`config.mk`:
```
export PLATFORM = ihp-sg13g2
export DESIGN_NAME = conv3x3_engine
export DESIGN_NICKNAME = d
export VERILOG_FILES = /design/src/rtl/conv3x3_engine.sv
export SDC_FILE = /design/constraint.sdc
export NUM_CORES = 2
export LEC_CHECK = 0
export BUFFER_PORTS_ARGS = -buffer_cell sg13g2_buf_1
export CAP_MARGIN = 20
export CORE_UTILIZATION = 30
export DETAILED_ROUTE_END_ITERATION = 12
export PLACE_DENSITY = 0.47
export SYNTH_ARGS = -nofsm -noshare
export SYNTH_HDL_FRONTEND = slang
export SYNTH_SLANG_ARGS = --single-unit
```
`constraint.sdc`:
```
create_clock -name i_clk -period 4.8 [get_ports i_clk]
set_input_delay 0 -clock i_clk [delete_from_list [all_inputs] [get_ports i_clk]]
set_output_delay 0 -clock i_clk [all_outputs]
set_load 0.01 [all_outputs]
```
`src/rtl/conv3x3_engine.sv`:
```
`default_nettype none
// ============================================================================
// Module   : conv3x3_engine
// Purpose  : 3-stage pipelined 3x3 convolution with loadable signed kernel,
//            rounding shift, abs/clamp modes and valid/ready back-pressure.
// Revision : 1.0
// ============================================================================
module conv3x3_engine #(
   parameter int PIX_W  = 8,
   parameter int COEF_W = 8,
   parameter int ACC_W  = PIX_W + COEF_W + 5
) (
   input  logic                  i_clk,
   input  logic                  i_rst_n,
   input  logic [9*PIX_W-1:0]    i_pixel_data,
   input  logic                  i_pixel_data_valid,
   output logic                  o_pixel_ready,
   input  logic [1:0]            i_mode,
   input  logic [3:0]            i_shift,
   input  logic                  i_coef_we,
   input  logic [3:0]            i_coef_addr,
   input  logic [COEF_W-1:0]     i_coef_data,
   output logic [PIX_W-1:0]      o_convolved_data,
   output logic                  o_convolved_data_valid,
   input  logic                  i_out_ready,
   output logic                  o_sat
);

   localparam int c_prod_w = PIX_W + 1 + COEF_W;
   localparam int c_norm_w = ACC_W + 2;
   localparam logic [1:0] c_mode_bypass = 2'b00;
   localparam logic [1:0] c_mode_abs    = 2'b10;
   localparam logic [1:0] c_mode_invert = 2'b11;
   localparam logic signed [c_norm_w-1:0] c_pix_max = c_norm_w'((1 << PIX_W) - 1);

   logic                       w_adv;
   logic signed [COEF_W-1:0]   r_coef [9];
   logic signed [c_prod_w-1:0] w_prod [9];

   logic                       r_s1_valid;
   logic signed [c_prod_w-1:0] r_s1_prod [9];
   logic [PIX_W-1:0]           r_s1_centre;
   logic [1:0]                 r_s1_mode;
   logic [3:0]                 r_s1_shift;

   logic signed [ACC_W-1:0]    w_sum;
   logic                       r_s2_valid;
   logic signed [ACC_W-1:0]    r_s2_sum;
   logic [PIX_W-1:0]           r_s2_centre;
   logic [1:0]                 r_s2_mode;
   logic [3:0]                 r_s2_shift;

   logic signed [c_norm_w-1:0] w_v;
   logic signed [c_norm_w-1:0] w_rnd;
   logic signed [c_norm_w-1:0] w_norm;
   logic [PIX_W-1:0]           w_res;
   logic                       w_sat;

   // Every stage moves together; the engine only stalls when the output is held.
   assign w_adv         = !o_convolved_data_valid || i_out_ready;
   assign o_pixel_ready = w_adv;

   always_ff @(posedge i_clk or negedge i_rst_n) begin
      if (!i_rst_n) begin
         for (int k = 0; k < 9; k++) begin
            r_coef[k] <= (k == 4) ? COEF_W'(1) : COEF_W'(0);
         end
      end else if (i_coef_we) begin
         for (int k = 0; k < 9; k++) begin
            if (i_coef_addr == 4'(k)) begin
               r_coef[k] <= i_coef_data;
            end
         end
      end
   end

   genvar gk;
   generate
      for (gk = 0; gk < 9; gk++) begin : g_prod
         logic signed [c_prod_w-1:0] w_pix_ext;
         logic signed [c_prod_w-1:0] w_coef_ext;
         assign w_pix_ext  = $signed({{(COEF_W+1){1'b0}}, i_pixel_data[gk*PIX_W +: PIX_W]});
         assign w_coef_ext = $signed({{(PIX_W+1){r_coef[gk][COEF_W-1]}}, r_coef[gk]});
         assign w_prod[gk] = w_pix_ext * w_coef_ext;
      end
   endgenerate

   always_ff @(posedge i_clk or negedge i_rst_n) begin
      if (!i_rst_n) begin
         r_s1_valid  <= 1'b0;
         r_s1_centre <= '0;
         r_s1_mode   <= '0;
         r_s1_shift  <= '0;
         for (int k = 0; k < 9; k++) begin
            r_s1_prod[k] <= '0;
         end
      end else if (w_adv) begin
         r_s1_valid <= i_pixel_data_valid;
         if (i_pixel_data_valid) begin
            r_s1_centre <= i_pixel_data[4*PIX_W +: PIX_W];
            r_s1_mode   <= i_mode;
            r_s1_shift  <= i_shift;
            for (int k = 0; k < 9; k++) begin
               r_s1_prod[k] <= w_prod[k];
            end
         end
      end
   end

   always_comb begin
      w_sum = '0;
      for (int k = 0; k < 9; k++) begin
         w_sum = w_sum + $signed({{(ACC_W-c_prod_w){r_s1_prod[k][c_prod_w-1]}}, r_s1_prod[k]});
      end
   end

   always_ff @(posedge i_clk or negedge i_rst_n) begin
      if (!i_rst_n) begin
         r_s2_valid  <= 1'b0;
         r_s2_sum    <= '0;
         r_s2_centre <= '0;
         r_s2_mode   <= '0;
         r_s2_shift  <= '0;
      end else if (w_adv) begin
         r_s2_valid <= r_s1_valid;
         if (r_s1_valid) begin
            r_s2_sum    <= w_sum;
            r_s2_centre <= r_s1_centre;
            r_s2_mode   <= r_s1_mode;
            r_s2_shift  <= r_s1_shift;
         end
      end
   end

   // Two guard bits keep |sum| and the rounding add from overflowing.
   always_comb begin
      w_v = {{2{r_s2_sum[ACC_W-1]}}, r_s2_sum};
      if (r_s2_mode == c_mode_abs && w_v < 0) begin
         w_v = -w_v;
      end
      w_rnd  = (c_norm_w'(1) << r_s2_shift) >> 1;
      w_norm = (w_v + w_rnd) >>> r_s2_shift;
      w_res  = w_norm[PIX_W-1:0];
      w_sat  = 1'b0;
      if (w_norm < 0) begin
         w_res = '0;
         w_sat = 1'b1;
      end else if (w_norm > c_pix_max) begin
         w_res = '1;
         w_sat = 1'b1;
      end
      if (r_s2_mode == c_mode_bypass) begin
         w_res = r_s2_centre;
         w_sat = 1'b0;
      end else if (r_s2_mode == c_mode_invert) begin
         w_res = ~r_s2_centre;
         w_sat = 1'b0;
      end
   end

   always_ff @(posedge i_clk or negedge i_rst_n) begin
      if (!i_rst_n) begin
         o_convolved_data_valid <= 1'b0;
         o_convolved_data       <= '0;
         o_sat                  <= 1'b0;
      end else if (w_adv) begin
         o_convolved_data_valid <= r_s2_valid;
         if (r_s2_valid) begin
            o_convolved_data <= w_res;
            o_sat            <= w_sat;
         end
      end
   end

endmodule
`default_nettype wire

```
`ihp-sg13g2_excerpts/config.mk`:
```
# Excerpt of ihp-sg13g2/config.mk
# The design's config.mk overrides what is set with ?=.
export DONT_USE_CELLS += \
sg13g2_lgcp_1 \
sg13g2_sighold \
sg13g2_slgcp_1 \
sg13g2_dfrbp_2
export IO_PLACER_V ?= Metal2
export IO_PLACER_H ?= Metal3
export MIN_ROUTING_LAYER    ?= Metal2
export MAX_ROUTING_LAYER    ?= Metal5
```
`ihp-sg13g2_excerpts/tech.lef`:
```
# Excerpt of ihp-sg13g2/lef/sg13g2_tech.lef
LAYER Metal1
  TYPE ROUTING ;
  DIRECTION HORIZONTAL ;
  PITCH 0.42 ;
  WIDTH 0.16 ;
END Metal1
LAYER Metal2
  TYPE ROUTING ;
  DIRECTION VERTICAL ;
  PITCH 0.48 ;
  WIDTH 0.20 ;
END Metal2
LAYER Metal3
  TYPE ROUTING ;
  DIRECTION HORIZONTAL ;
  PITCH 0.42 ;
  WIDTH 0.20 ;
END Metal3
LAYER Metal4
  TYPE ROUTING ;
  DIRECTION VERTICAL ;
  PITCH 0.48 ;
  WIDTH 0.20 ;
END Metal4
LAYER Metal5
  TYPE ROUTING ;
  DIRECTION HORIZONTAL ;
  PITCH 0.42 ;
  WIDTH 0.20 ;
END Metal5
# Excerpt of ihp-sg13g2/lef/sg13g2_stdcell.lef
SITE CoreSite
  CLASS CORE ;
  SIZE 0.48 BY 3.78 ;
END CoreSite
```
`ihp-sg13g2_excerpts/setRC.tcl`:
```
# Excerpt of ihp-sg13g2/setRC.tcl
# kohm/um and pF/um, for estimates until the routed wires are extracted.
set_layer_rc -layer Metal2 -resistance 2.53519E-03 -capacitance 1.69121E-04
set_layer_rc -layer Metal3 -resistance 1.54329E-03 -capacitance 1.82832E-04
set_layer_rc -layer Metal4 -resistance 6.31424E-04 -capacitance 1.66454E-04
set_layer_rc -layer Metal5 -resistance 6.84051E-04 -capacitance 8.57431E-05
set_wire_rc -signal -resistance 2.07259E-03 -capacitance 1.73072E-04
set_wire_rc -clock -resistance 2.48603E-03 -capacitance 1.44812E-04
```
`ihp-sg13g2_excerpts/cells.lib`:
```
/* Parts of the Liberty data used for synthesis and timing (excerpt, values as in the source). It
   holds, for a selection of cell families, the type with the most total area after synthesis. It
   also covers part of the worst setup path after layout. Some of that path's arcs have their delay
   table, with only the index points near the path's slews and loads. Other cells, attributes and
   tables are omitted. */
/* ihp-sg13g2/lib/sg13g2_stdcell_typ_1p20V_25C.lib */
library (sg13g2_stdcell_typ_1p20V_25C) {
  delay_model : table_lookup;
  capacitive_load_unit (1,pf);
  leakage_power_unit : "1pW";
  time_unit : "1ns";
  voltage_unit : "1V";
  nom_temperature : 25;
  nom_voltage : 1.2;
  operating_conditions (sg13g2_stdcell_typ_1p20V_25C) {
    process : 1;
    temperature : 25;
    voltage : 1.2;
  }
  lu_table_template (TIMING_DELAY_7x7ds1) {
    variable_1 : input_net_transition;
    variable_2 : total_output_net_capacitance;
  }
  cell (sg13g2_a21oi_2) {
    area : 14.5152;
    pin (Y) {
      direction : "output";
      function : "!((A1*A2)+B1)";
      timing () {
        related_pin : "A1";
        timing_sense : negative_unate;
        timing_type : combinational;
        cell_fall (TIMING_DELAY_7x7ds1) {
          index_1 ("0.0186, 0.0966");
          index_2 ("0.001, 0.0468");
          values ( \
            "0.0360945, 0.133629", \
            "0.0637239, 0.17566" \
          );
        }
      }
    }
    pin (A1) {
      direction : "input";
      capacitance : 0.00581304;
    }
    pin (A2) {
      direction : "input";
      capacitance : 0.00608028;
    }
    pin (B1) {
      direction : "input";
      capacitance : 0.00564011;
    }
  }
  cell (sg13g2_and3_1) {
    area : 12.7008;
    pin (X) {
      direction : "output";
      function : "(A*B*C)";
      timing () {
        related_pin : "C";
        timing_sense : positive_unate;
        timing_type : combinational;
        cell_rise (TIMING_DELAY_7x7ds1) {
          index_1 ("0.0966, 0.174");
          index_2 ("0.001, 0.0234, 0.039");
          values ( \
            "0.132, 0.208011, 0.252019", \
            "0.152779, 0.230248, 0.274508" \
          );
        }
      }
    }
    pin (A) {
      direction : "input";
      capacitance : 0.00253572;
    }
    pin (B) {
      direction : "input";
      capacitance : 0.00251441;
    }
    pin (C) {
      direction : "input";
      capacitance : 0.00252248;
    }
  }
  cell (sg13g2_buf_2) {
    area : 9.072;
    pin (X) {
      direction : "output";
      function : "A";
      timing () {
        related_pin : "A";
        timing_sense : positive_unate;
        timing_type : combinational;
        cell_rise (TIMING_DELAY_7x7ds1) {
          index_1 ("0.0186, 0.0966, 0.174");
          index_2 ("0.001, 0.0468, 0.078");
          values ( \
            "0.0560683, 0.126202, 0.169967", \
            "0.0935084, 0.164723, 0.20844", \
            "0.117733, 0.190429, 0.234213" \
          );
        }
      }
    }
    pin (A) {
      direction : "input";
      capacitance : 0.00261926;
    }
  }
  cell (sg13g2_dfrbpq_1) {
    area : 48.9888;
    cell_leakage_power : 510.516;
    pin (Q) {
      direction : "output";
      function : "IQ";
      timing () {
        related_pin : "CLK";
        timing_sense : non_unate;
        timing_type : rising_edge;
        cell_fall (TIMING_DELAY_7x7ds1) {
          index_1 ("0.0186, 0.0966");
          index_2 ("0.0234, 0.039, 0.0648");
          values ( \
            "0.209118, 0.243731, 0.300859", \
            "0.246853, 0.281603, 0.338701" \
          );
        }
      }
    }
    pin (CLK) {
      direction : "input";
      capacitance : 0.00276968;
    }
    pin (D) {
      direction : "input";
      capacitance : 0.00141962;
    }
    pin (RESET_B) {
      direction : "input";
      capacitance : 0.00508666;
    }
    ff (IQ,IQN) {
      clear : "RESET_B'";
      clocked_on : "CLK";
      next_state : "D";
    }
  }
  cell (sg13g2_mux2_1) {
    area : 18.144;
    pin (X) {
      direction : "output";
      function : "(!S*A0)+(S*A1)";
      timing () {
        related_pin : "A0";
        timing_sense : positive_unate;
        timing_type : combinational;
        cell_fall (TIMING_DELAY_7x7ds1) {
          index_1 ("0.0966, 0.174");
          index_2 ("0.001, 0.0234");
          values ( \
            "0.128783, 0.204304", \
            "0.152721, 0.23051" \
          );
        }
      }
    }
    pin (A0) {
      direction : "input";
      capacitance : 0.00278055;
    }
    pin (A1) {
      direction : "input";
      capacitance : 0.00288461;
    }
    pin (S) {
      direction : "input";
      capacitance : 0.00505031;
    }
  }
  cell (sg13g2_nand2_1) {
    area : 7.2576;
    cell_leakage_power : 81.2456;
    pin (Y) {
      direction : "output";
      function : "!(A*B)";
    }
    pin (A) {
      direction : "input";
      capacitance : 0.00288593;
    }
    pin (B) {
      direction : "input";
      capacitance : 0.00297812;
    }
  }
  cell (sg13g2_nand4_1) {
    area : 10.8864;
    pin (Y) {
      direction : "output";
      function : "!(A*B*C*D)";
      timing () {
        related_pin : "B";
        timing_sense : negative_unate;
        timing_type : combinational;
        cell_fall (TIMING_DELAY_7x7ds1) {
          index_1 ("0.0186, 0.0966");
          index_2 ("0.001, 0.0234");
          values ( \
            "0.0712232, 0.249198", \
            "0.0971045, 0.281225" \
          );
        }
      }
    }
    pin (A) {
      direction : "input";
      capacitance : 0.00287103;
    }
    pin (B) {
      direction : "input";
      capacitance : 0.00301034;
    }
    pin (C) {
      direction : "input";
      capacitance : 0.00302907;
    }
    pin (D) {
      direction : "input";
      capacitance : 0.00299934;
    }
  }
  cell (sg13g2_o21ai_1) {
    area : 9.072;
    pin (Y) {
      direction : "output";
      function : "!((A1+A2)*B1)";
      timing () {
        related_pin : "A1";
        timing_sense : negative_unate;
        timing_type : combinational;
        cell_rise (TIMING_DELAY_7x7ds1) {
          index_1 ("0.174, 0.3294, 0.6408");
          index_2 ("0.001, 0.0234");
          values ( \
            "0.113884, 0.283765", \
            "0.14018, 0.334521", \
            "0.177062, 0.419033" \
          );
        }
      }
    }
    pin (A1) {
      direction : "input";
      capacitance : 0.00337155;
    }
    pin (A2) {
      direction : "input";
      capacitance : 0.0033406;
    }
    pin (B1) {
      direction : "input";
      capacitance : 0.00320963;
    }
  }
  cell (sg13g2_xnor2_1) {
    area : 14.5152;
    cell_leakage_power : 194.767;
    pin (Y) {
      direction : "output";
      function : "!(A^B)";
    }
    pin (A) {
      direction : "input";
      capacitance : 0.00562179;
    }
    pin (B) {
      direction : "input";
      capacitance : 0.00508831;
    }
  }
}
```
# --- Word-level counts from Yosys, hierarchy flattened ---
# Index checks and enable logic that the tools add are counted.
totals:
  register_bits: 286
  latchBits: 0
  ram_bits: 0
  mem_bits_ro: 0
  input_bits: 95
  out_inout_bits: 11
  wordCells: 91
  memories: 0
op_classes:
  add_sub_neg: 10
  mul: 9
  div: 0
  order_cmp: 3
  eq_ne: 10
  n_shift: 2
  mux: 9
  n_bitwise: 1
  reduce_logical: 17
ops:
  columns: ["operator", "count"]
  rows:
  - ["$mul 9x8->17", 9]
  - ["$add 21x17->21", 4]
  - ["$mux 8", 4]
  - ["$reduce_and 2->1", 12]
  - ["$add 23x23->23", 1]
  - ["$gt 23x9->1 const B", 1]
  - ["$lt 23x1->1 const B", 1]
  - ["$mux 23", 1]
  - ["$neg 21->23", 1]
  - ["$shl 1x4->23 const A", 1]
  - ["$sshr 23x4->23", 1]
  - ["$add 20x17->21", 1]
  - ["$lt 21x1->1 const B", 1]
  - ["$add 19x17->20", 1]
  - ["$add 18x17->19", 1]
  - ["$add 17x17->18", 1]
  - ["$eq 4x3->1 const B", 4]
  - ["$eq 4x2->1 const B", 2]
  - ["$not 8->8", 1]
  - ["$eq 2x2->1 const B", 2]
  - ["$eq 4x1->1 const B", 1]
  - ["$eq 4x4->1 const B", 1]
  - ["$logic_not 4->1", 1]
  - ["$mux 1", 4]
  - ["other kinds (4)", 4]

# --- Depth between registers and ports, before layout ---
depth:
  ltp_word: 10
  mapped_depth: 30
  mapped_depth_nobuf: 20

# --- Worst setup path before layout ---
# No wires, ideal clock.
synth_timing:
  kind: "reg2reg"
  start: "register r_s1_prod[69] (netlist bit)"
  end: "register r_s2_sum[19]"
  setup_time_ns: 0.119
  t_arrival_ns: 3.343
  required_ns: 4.681
  slack_ns: 1.338
  path_stages_with_launch: 28
  path_buffers: 7
  synth_period_minus_slack_ns: 3.462
  path_cell_list: "dfrbpq_1 -> buf_8 -> xnor2_1 -> xnor2_1 -> xnor2_1 -> xor2_1 -> nor2b_1 -> mux2_2 -> a22oi_1 -> buf_4 -> o21ai_1 -> buf_4 -> a221oi_1 -> or4_1 -> a221oi_1 -> and4_1 -> buf_8 -> o21ai_1 -> buf_4 -> o21ai_1 -> a21oi_2 -> buf_4 -> a221oi_1 -> or2_1 -> buf_8 -> a22oi_1 -> or4_1 -> a21o_1"
synth_between:
  elab_chain_cells: 5
synth_lines:
  columns: ["item", "line", "rtl"]
  rows:
  - ["start: declaration", "41", "logic signed [c_prod_w-1:0] r_s1_prod [9];"]
  - ["start signal: indexed assignment", "104", "r_s1_prod[k] <= w_prod[k];"]
  - ["$add 20x17->21", "113", "w_sum = w_sum + $signed({{(ACC_W-c_prod_w){r_s1_prod[k][c_prod_w-1]}}, r_s1_prod[k]});"]
  - ["$add 21x17->21 (4 in series)", "113", null]
  - ["end signal: assignment", "127", "r_s2_sum <= w_sum;"]
  - ["end: declaration", "48", "logic signed [ACC_W-1:0] r_s2_sum;"]
# Every way passes these cells.
# A chain may end at the register's enable or synchronous reset.

# --- Worst setup path after layout ---
layout_timing:
  start: "register r_s2_sum[20]"
  end: "register o_convolved_data[3]"
layout_between:
  elab_chain_cells: 10
  word_cells_on_any_way: 12
  classes_between: "add/sub (2); order compare (3); shift (1); mux (5); reduce/logical (1)"
layout_lines:
  columns: ["item", "line", "rtl"]
  rows:
  - ["$lt 21x1->1", "138", "if (r_s2_mode == c_mode_abs && w_v < 0) begin"]
  - ["$logic_and 1x1->1", "138", null]
  - ["$mux 23 (*)", "138", null]
  - ["$add 23x23->23 (*)", "142", "w_norm = (w_v + w_rnd) >>> r_s2_shift;"]
  - ["$sshr 23x4->23 (*)", "142", null]
  - ["$gt 23x9->1", "148", "end else if (w_norm > c_pix_max) begin"]
  - ["$mux 8", "148", null]
  - ["$mux 8 (*)", "145", "if (w_norm < 0) begin"]
  - ["$mux 8 (*)", "155", "end else if (r_s2_mode == c_mode_invert) begin"]
  - ["$mux 8 (*)", "152", "if (r_s2_mode == c_mode_bypass) begin"]
  - ["end signal: assignment", "169", "o_convolved_data <= w_res;"]
  - ["end: declaration", "23", "output logic [PIX_W-1:0] o_convolved_data,"]
# Every way passes the cells marked *; elsewhere a longest branch is shown, timed or not.

# --- Cells and area after synthesis, for the excerpt's cell types ---
synth_cell_usage:
  columns: ["cell", "count", "total_area_um2"]
  rows:
  - ["dfrbpq_1", 277, 13569.9]
  - ["xnor2_1", 842, 12221.8]
  - ["nand2_1", 1049, 7613.2]
  - ["o21ai_1", 793, 7194.1]
  - ["mux2_1", 154, 2794.2]
  - ["nand4_1", 73, 794.7]
  - ["buf_2", 70, 635.0]
  - ["and3_1", 21, 266.7]
  - ["a21oi_2", 6, 87.1]
  - ["types not in the excerpt (30)", 3292, 30477.5]
  - ["all cells", 6577, 75654.3]

# --- Cell delays on the worst setup path of the routed design ---
# With extracted wires. A load is pins plus wire; the timer also models wire resistance, so a delay can differ from the table's value at that load.
layout_launch:
  kind: "reg2reg"
  launch_clk_at_ns: 0.2807
layout_path_arcs:
  columns: ["cell", "arc", "edge_in_out", "wire_delay_in_ns", "input_slew_ns", "load_pF", "cell_delay_ns"]
  rows:
  - ["dfrbpq_1", "CLK to Q", "rise to fall", 0.0000, 0.0255, 0.0320, 0.2310]
  - ["nand3b_1", "C to Y", "fall to rise", 0.0010, 0.1035, 0.0131, 0.1064]
  - ["buf_2", "A to X", "rise to rise", 0.0003, 0.0834, 0.0483, 0.1597]
  - ["buf_1", "A to X", "rise to rise", 0.0009, 0.1053, 0.0283, 0.1653]
  - ["and3_1", "C to X", "rise to rise", 0.0003, 0.1216, 0.0046, 0.1511]
  - ["o21ai_1", "A2 to Y", "rise to fall", 0.0000, 0.0405, 0.0040, 0.0591]
  - ["a21oi_1", "A2 to Y", "fall to rise", 0.0000, 0.0577, 0.0175, 0.1676]
  - ["nand2b_1", "B to Y", "rise to fall", 0.0002, 0.1676, 0.0211, 0.1834]
  - ["o21ai_1", "A2 to Y", "fall to rise", 0.0001, 0.1494, 0.0052, 0.1345]
  - ["buf_2", "A to X", "rise to rise", 0.0000, 0.1034, 0.0248, 0.1323]
  - ["a21oi_2", "A1 to Y", "rise to fall", 0.0006, 0.0619, 0.0249, 0.1063]
  - ["a221oi_1", "B2 to Y", "fall to rise", 0.0003, 0.0981, 0.0161, 0.2721]
  - ["a221oi_1", "B1 to Y", "rise to fall", 0.0002, 0.2588, 0.0299, 0.2833]
  - ["nor4_2", "B to Y", "fall to rise", 0.0006, 0.2310, 0.0398, 0.3996]
  - ["mux2_1", "S to X", "rise to rise", 0.0007, 0.3846, 0.0039, 0.1894]
  - ["nand4_1", "B to Y", "rise to fall", 0.0000, 0.0383, 0.0114, 0.1610]
  - ["mux2_1", "A0 to X", "fall to fall", 0.0001, 0.1579, 0.0141, 0.1928]
  - ["mux2_1", "A1 to X", "fall to fall", 0.0001, 0.0692, 0.0044, 0.1290]
  - ["mux2_1", "A1 to X", "fall to fall", 0.0001, 0.0426, 0.0070, 0.1268]
  - ["or2_1", "B to X", "fall to fall", 0.0000, 0.0460, 0.0110, 0.1262]
  - ["nor4_2", "B to Y", "fall to rise", 0.0001, 0.0502, 0.0140, 0.1946]
  - ["nand3b_1", "B to Y", "rise to fall", 0.0002, 0.1799, 0.0225, 0.2522]
  - ["o21ai_1", "A1 to Y", "fall to rise", 0.0002, 0.2247, 0.0062, 0.1640]
  - ["nand2_1", "B to Y", "rise to fall", 0.0001, 0.1139, 0.0026, 0.0705]
layout_path_end:
  t_arrival_ns: 4.4451
  required_ns: 4.9648
  slack_ns: 0.5197

==> results by group <==
Global route
  • Initial antenna violation count: 1
  • First-pass GRT wire length: 265.5 mm
  • GRT Resource Usage Total: 7.590%
  • Global route overflow: 0
  • Largest net degree at the start of global routing: 9
  • Vias in the first global route: 39,870

Critical path
  • CP Data Arrival Time: 4450 ps
  • Critical Path RT: 4960 ps
  • CP Class: flip-flop to flip-flop
  • Worst setup SP type: flip-flop
  • CP Max Fanout: 8
  • Worst Setup End Kind: flip-flop
  • Flop2flop setup slack: 520 ps

Finish
  • Share of cells above drive strength 1: 1.127%
  • Sequential cell area: 0.01357 mm^2
  • Number of diodes: 0
  • Multi-input logic area: 0.05499 mm^2
  • Fin nets: 6,480
  • Area Overhead vs Synth: 0.2422%
  • Commonest non-fill, non-tap cell in the layout: nand2_1
  • Fillers: 17,300
  • Most frequent cells in the layout: nand2_1 (1,049), xnor2_1 (842), o21ai_1 (793)

Yosys
  • Xor/xnor share of the synthesized area: 21.10%
  • Cells after synthesis: 6,577
  • Synthesized area: 0.07566 mm^2
  • Dominant cell type by area after synthesis: dfrbpq_1
  • Simple-Gate Fraction of Synth Area: 27.78%
  • Ys Warns: 1
  • Synth unique cells: 39
  • Sequential element share of the synthesized area: 17.94%
  • Syn avg cell area: 11.50 um^2
  • Mux contribution to synthesized area: 3.770%
  • Seq cells post-synth: 277
  • Top cells by area, synth: dfrbpq_1 (18%), xnor2_1 (16%), nand2_1 (10%), o21ai_1 (9.5%), buf_1 (6.4%)
  • Compound-gate portion of the synthesized area: 20.02%
  • Main combinational cell family by area after synthesis: simple AND/OR/NAND/NOR gates
  • Top FF cell, synth: dfrbpq_1
  • Post-synth net total: 6,672
  • Synth top area share: 17.94%

STA
  • Worst setup margin: 519.7 ps
  • Clock Skews: 12.75 ps
  • Setup TNS Final: 0 ps
  • Tightest Pin Transition: 916.0 ps
  • Setup Viol. Count Final: 0
  • Max-fanout violation count: 0
  • Min Tclk post-route: 4280 ps
  • Final Max Tran Viols: 0
  • Max-slew headroom: 63.47%
  • Achievable Freq: 0.2336 GHz
  • Ratio of final minimum period to clock period: 89.17%
  • RSZ-0062 raised after global routing: no
  • Final hold vios: 0

Placement
  • Post-DP HPWL: 145.6 mm
  • Final Wtd Congestion: 0.4630
  • Dpl ws: 325.1 ps
  • Port buffer count: 105

Drt
  • Post-DRT Antenna Nets: 0
  • Post-Route WL: 174.4 mm
  • Top layer in use: Metal5
  • DR iter-0 viols: 1,808
  • Routed len/inst: 27.29 um
  • DRT Metal2 WL: 90.71 mm
  • Metal4 WL: 3.391 mm
  • Remaining DRCs: 0
  • Metal3 wire len: 80.19 mm
  • Vias per cell: 6.319
  • Vias: 40,370
  • Drt pass-1 iters: 6

Clocking
  • Clk Latency, worst-skew pair: 290 ps
  • H-tree depth: 3
  • Clock Tree Root: buf_16
  • Worst-path clk slew: 30 ps
  • Clock buffer depth: 3
  • TritonCTS clock tree: done
  • Post_cts resized: 0
  • Clock buffer count from CTS: 44
  • # clock sinks: 277

Die
  • Die Area: 0.2886 mm^2
  • # IOs: 106
  • Well Taps: 0
  • Standard-cell rows: 132
  • Initial Util: 30.23%
  • Core ar.: 0.2503 mm^2
  • Chip Width: 537.2 um
  • Die Ht: 537.2 um

Min path
  • HP Class: primary input to flip-flop

Outcome
  • Status: finished, final reports clean

Flow run
  • Max-cap violations: 0
-- synth_stat cells (15+ instances only) --
cell type  instances
nor3_1           102
mux2_1           154
nor4_1            26
xnor2_1          842
nand3_1          109
buf_1            672
dfrbpq_1         277
nand4_1           73
a221oi_1          62
xor2_1           258
a21o_1           126
nor2b_1          113
a22oi_1          164
buf_4             23
nand2b_1         185
and3_1            21
nand2_1         1049
and4_1            15
or3_1             24
nand3b_1          41
o21ai_1          793
buf_2             70
or2_1            107
and2_1           187
inv_1            167
a21oi_1          394
nor2_1           483
-- per-layer routing --
layer | vias to the layer above | GRT usage [%]
Metal1 | 21320 | -
Metal3 | 528 | 12.91
Metal5 | - | 0
Metal4 | 6 | 0.02279
Metal2 | 18510 | 17.80
-- worst paths after layout --
kind / from / end / cells past startpoint
worst min-delay path: i_pixel_data[32] / r_s1_centre[0] / 2
worst max-delay path: r_s2_sum[20] / o_convolved_data[3] / 23
worst min register to register: r_s2_sum[14] / r_s2_sum[14] / 2
worst max register to register: r_s2_sum[20] / o_convolved_data[3] / 23
min in group asynchronous: i_rst_n / g_prod[3].w_coef_ext[6] / 1
max in group asynchronous: i_rst_n / g_prod[4].w_coef_ext[3] / 6
-- state kept, by name (all words and copies together) (netlist names) --
| register | flops |
|---|---|
| r_s2_shift | 4 |
| r_s1_centre | 8 |
| r_s2_valid | 1 |
| r_s2_centre | 8 |
| g_prod.w_coef_ext | 72 |
| o_sat | 1 |
| o_convolved_data_valid | 1 |
| r_s2_mode | 2 |
| r_s1_shift | 4 |
| r_s2_sum | 21 |
| r_s1_valid | 1 |
| r_s1_prod | 144 |
| r_s1_mode | 2 |
| o_convolved_data | 8 |
-- critical path: stages (launching register included) --
cell and delay (ps):
dfrbpq_1 230, nand3b_1 110, buf_2 160, buf_1 170, and3_1 150, o21ai_1 60
a21oi_1 170, nand2b_1 180, o21ai_1 130, buf_2 130, a21oi_2 110, a221oi_1 270
a221oi_1 280, nor4_2 400, mux2_1 190, nand4_1 160, mux2_1 190, mux2_1 130
mux2_1 130, or2_1 130, nor4_2 190, nand3b_1 250, o21ai_1 160, nand2_1 70
-- final cells by class --
class | count | share of cell area, %
Timing Repair Buffer | 541 | 5.423
Sequential cell | 277 | 17.89
Clock buffer | 50 | 2.962
Multi-Input combinational cell | 5352 | 72.51
Inverter | 169 | 1.218
-- through the flow --
stage / utilization [%] / instances / hold WS (ps) / instance area (um^2)
2_1_floorplan: - / 6577 / 97.01 / 75660
3_3_place_gp: 29.27 / 6316 / 194.5 / 73250
3_5_place_dp: 29.27 / 6316 / 191.9 / 73250
4_1_cts: 30.29 / 6386 / 13.08 / 75820
5_1_grt: 30.30 / 6389 / 37.83 / 75840
6_report: 30.30 / 6389 / 64.86 / 75840
-- logic make-up after synthesis --
logic type / count (synthesis)
DFF: 277
muxes: 156
buffers and inverters: 948
xor gates and xnor gates: 1100
and+or+nand+nor: 2550
AOI/OAI and AO/OA: 1546
-- what timing repair did --
action,in CTS,in global routing
setup buffers,0,3
endpoints found under the setup margin,0,5
hold endpoints to repair,30,0
hold buffers,20,0
Power is not shown: default switching activity piles up to over one toggle a cycle in this logic, so the estimate is an artifact.
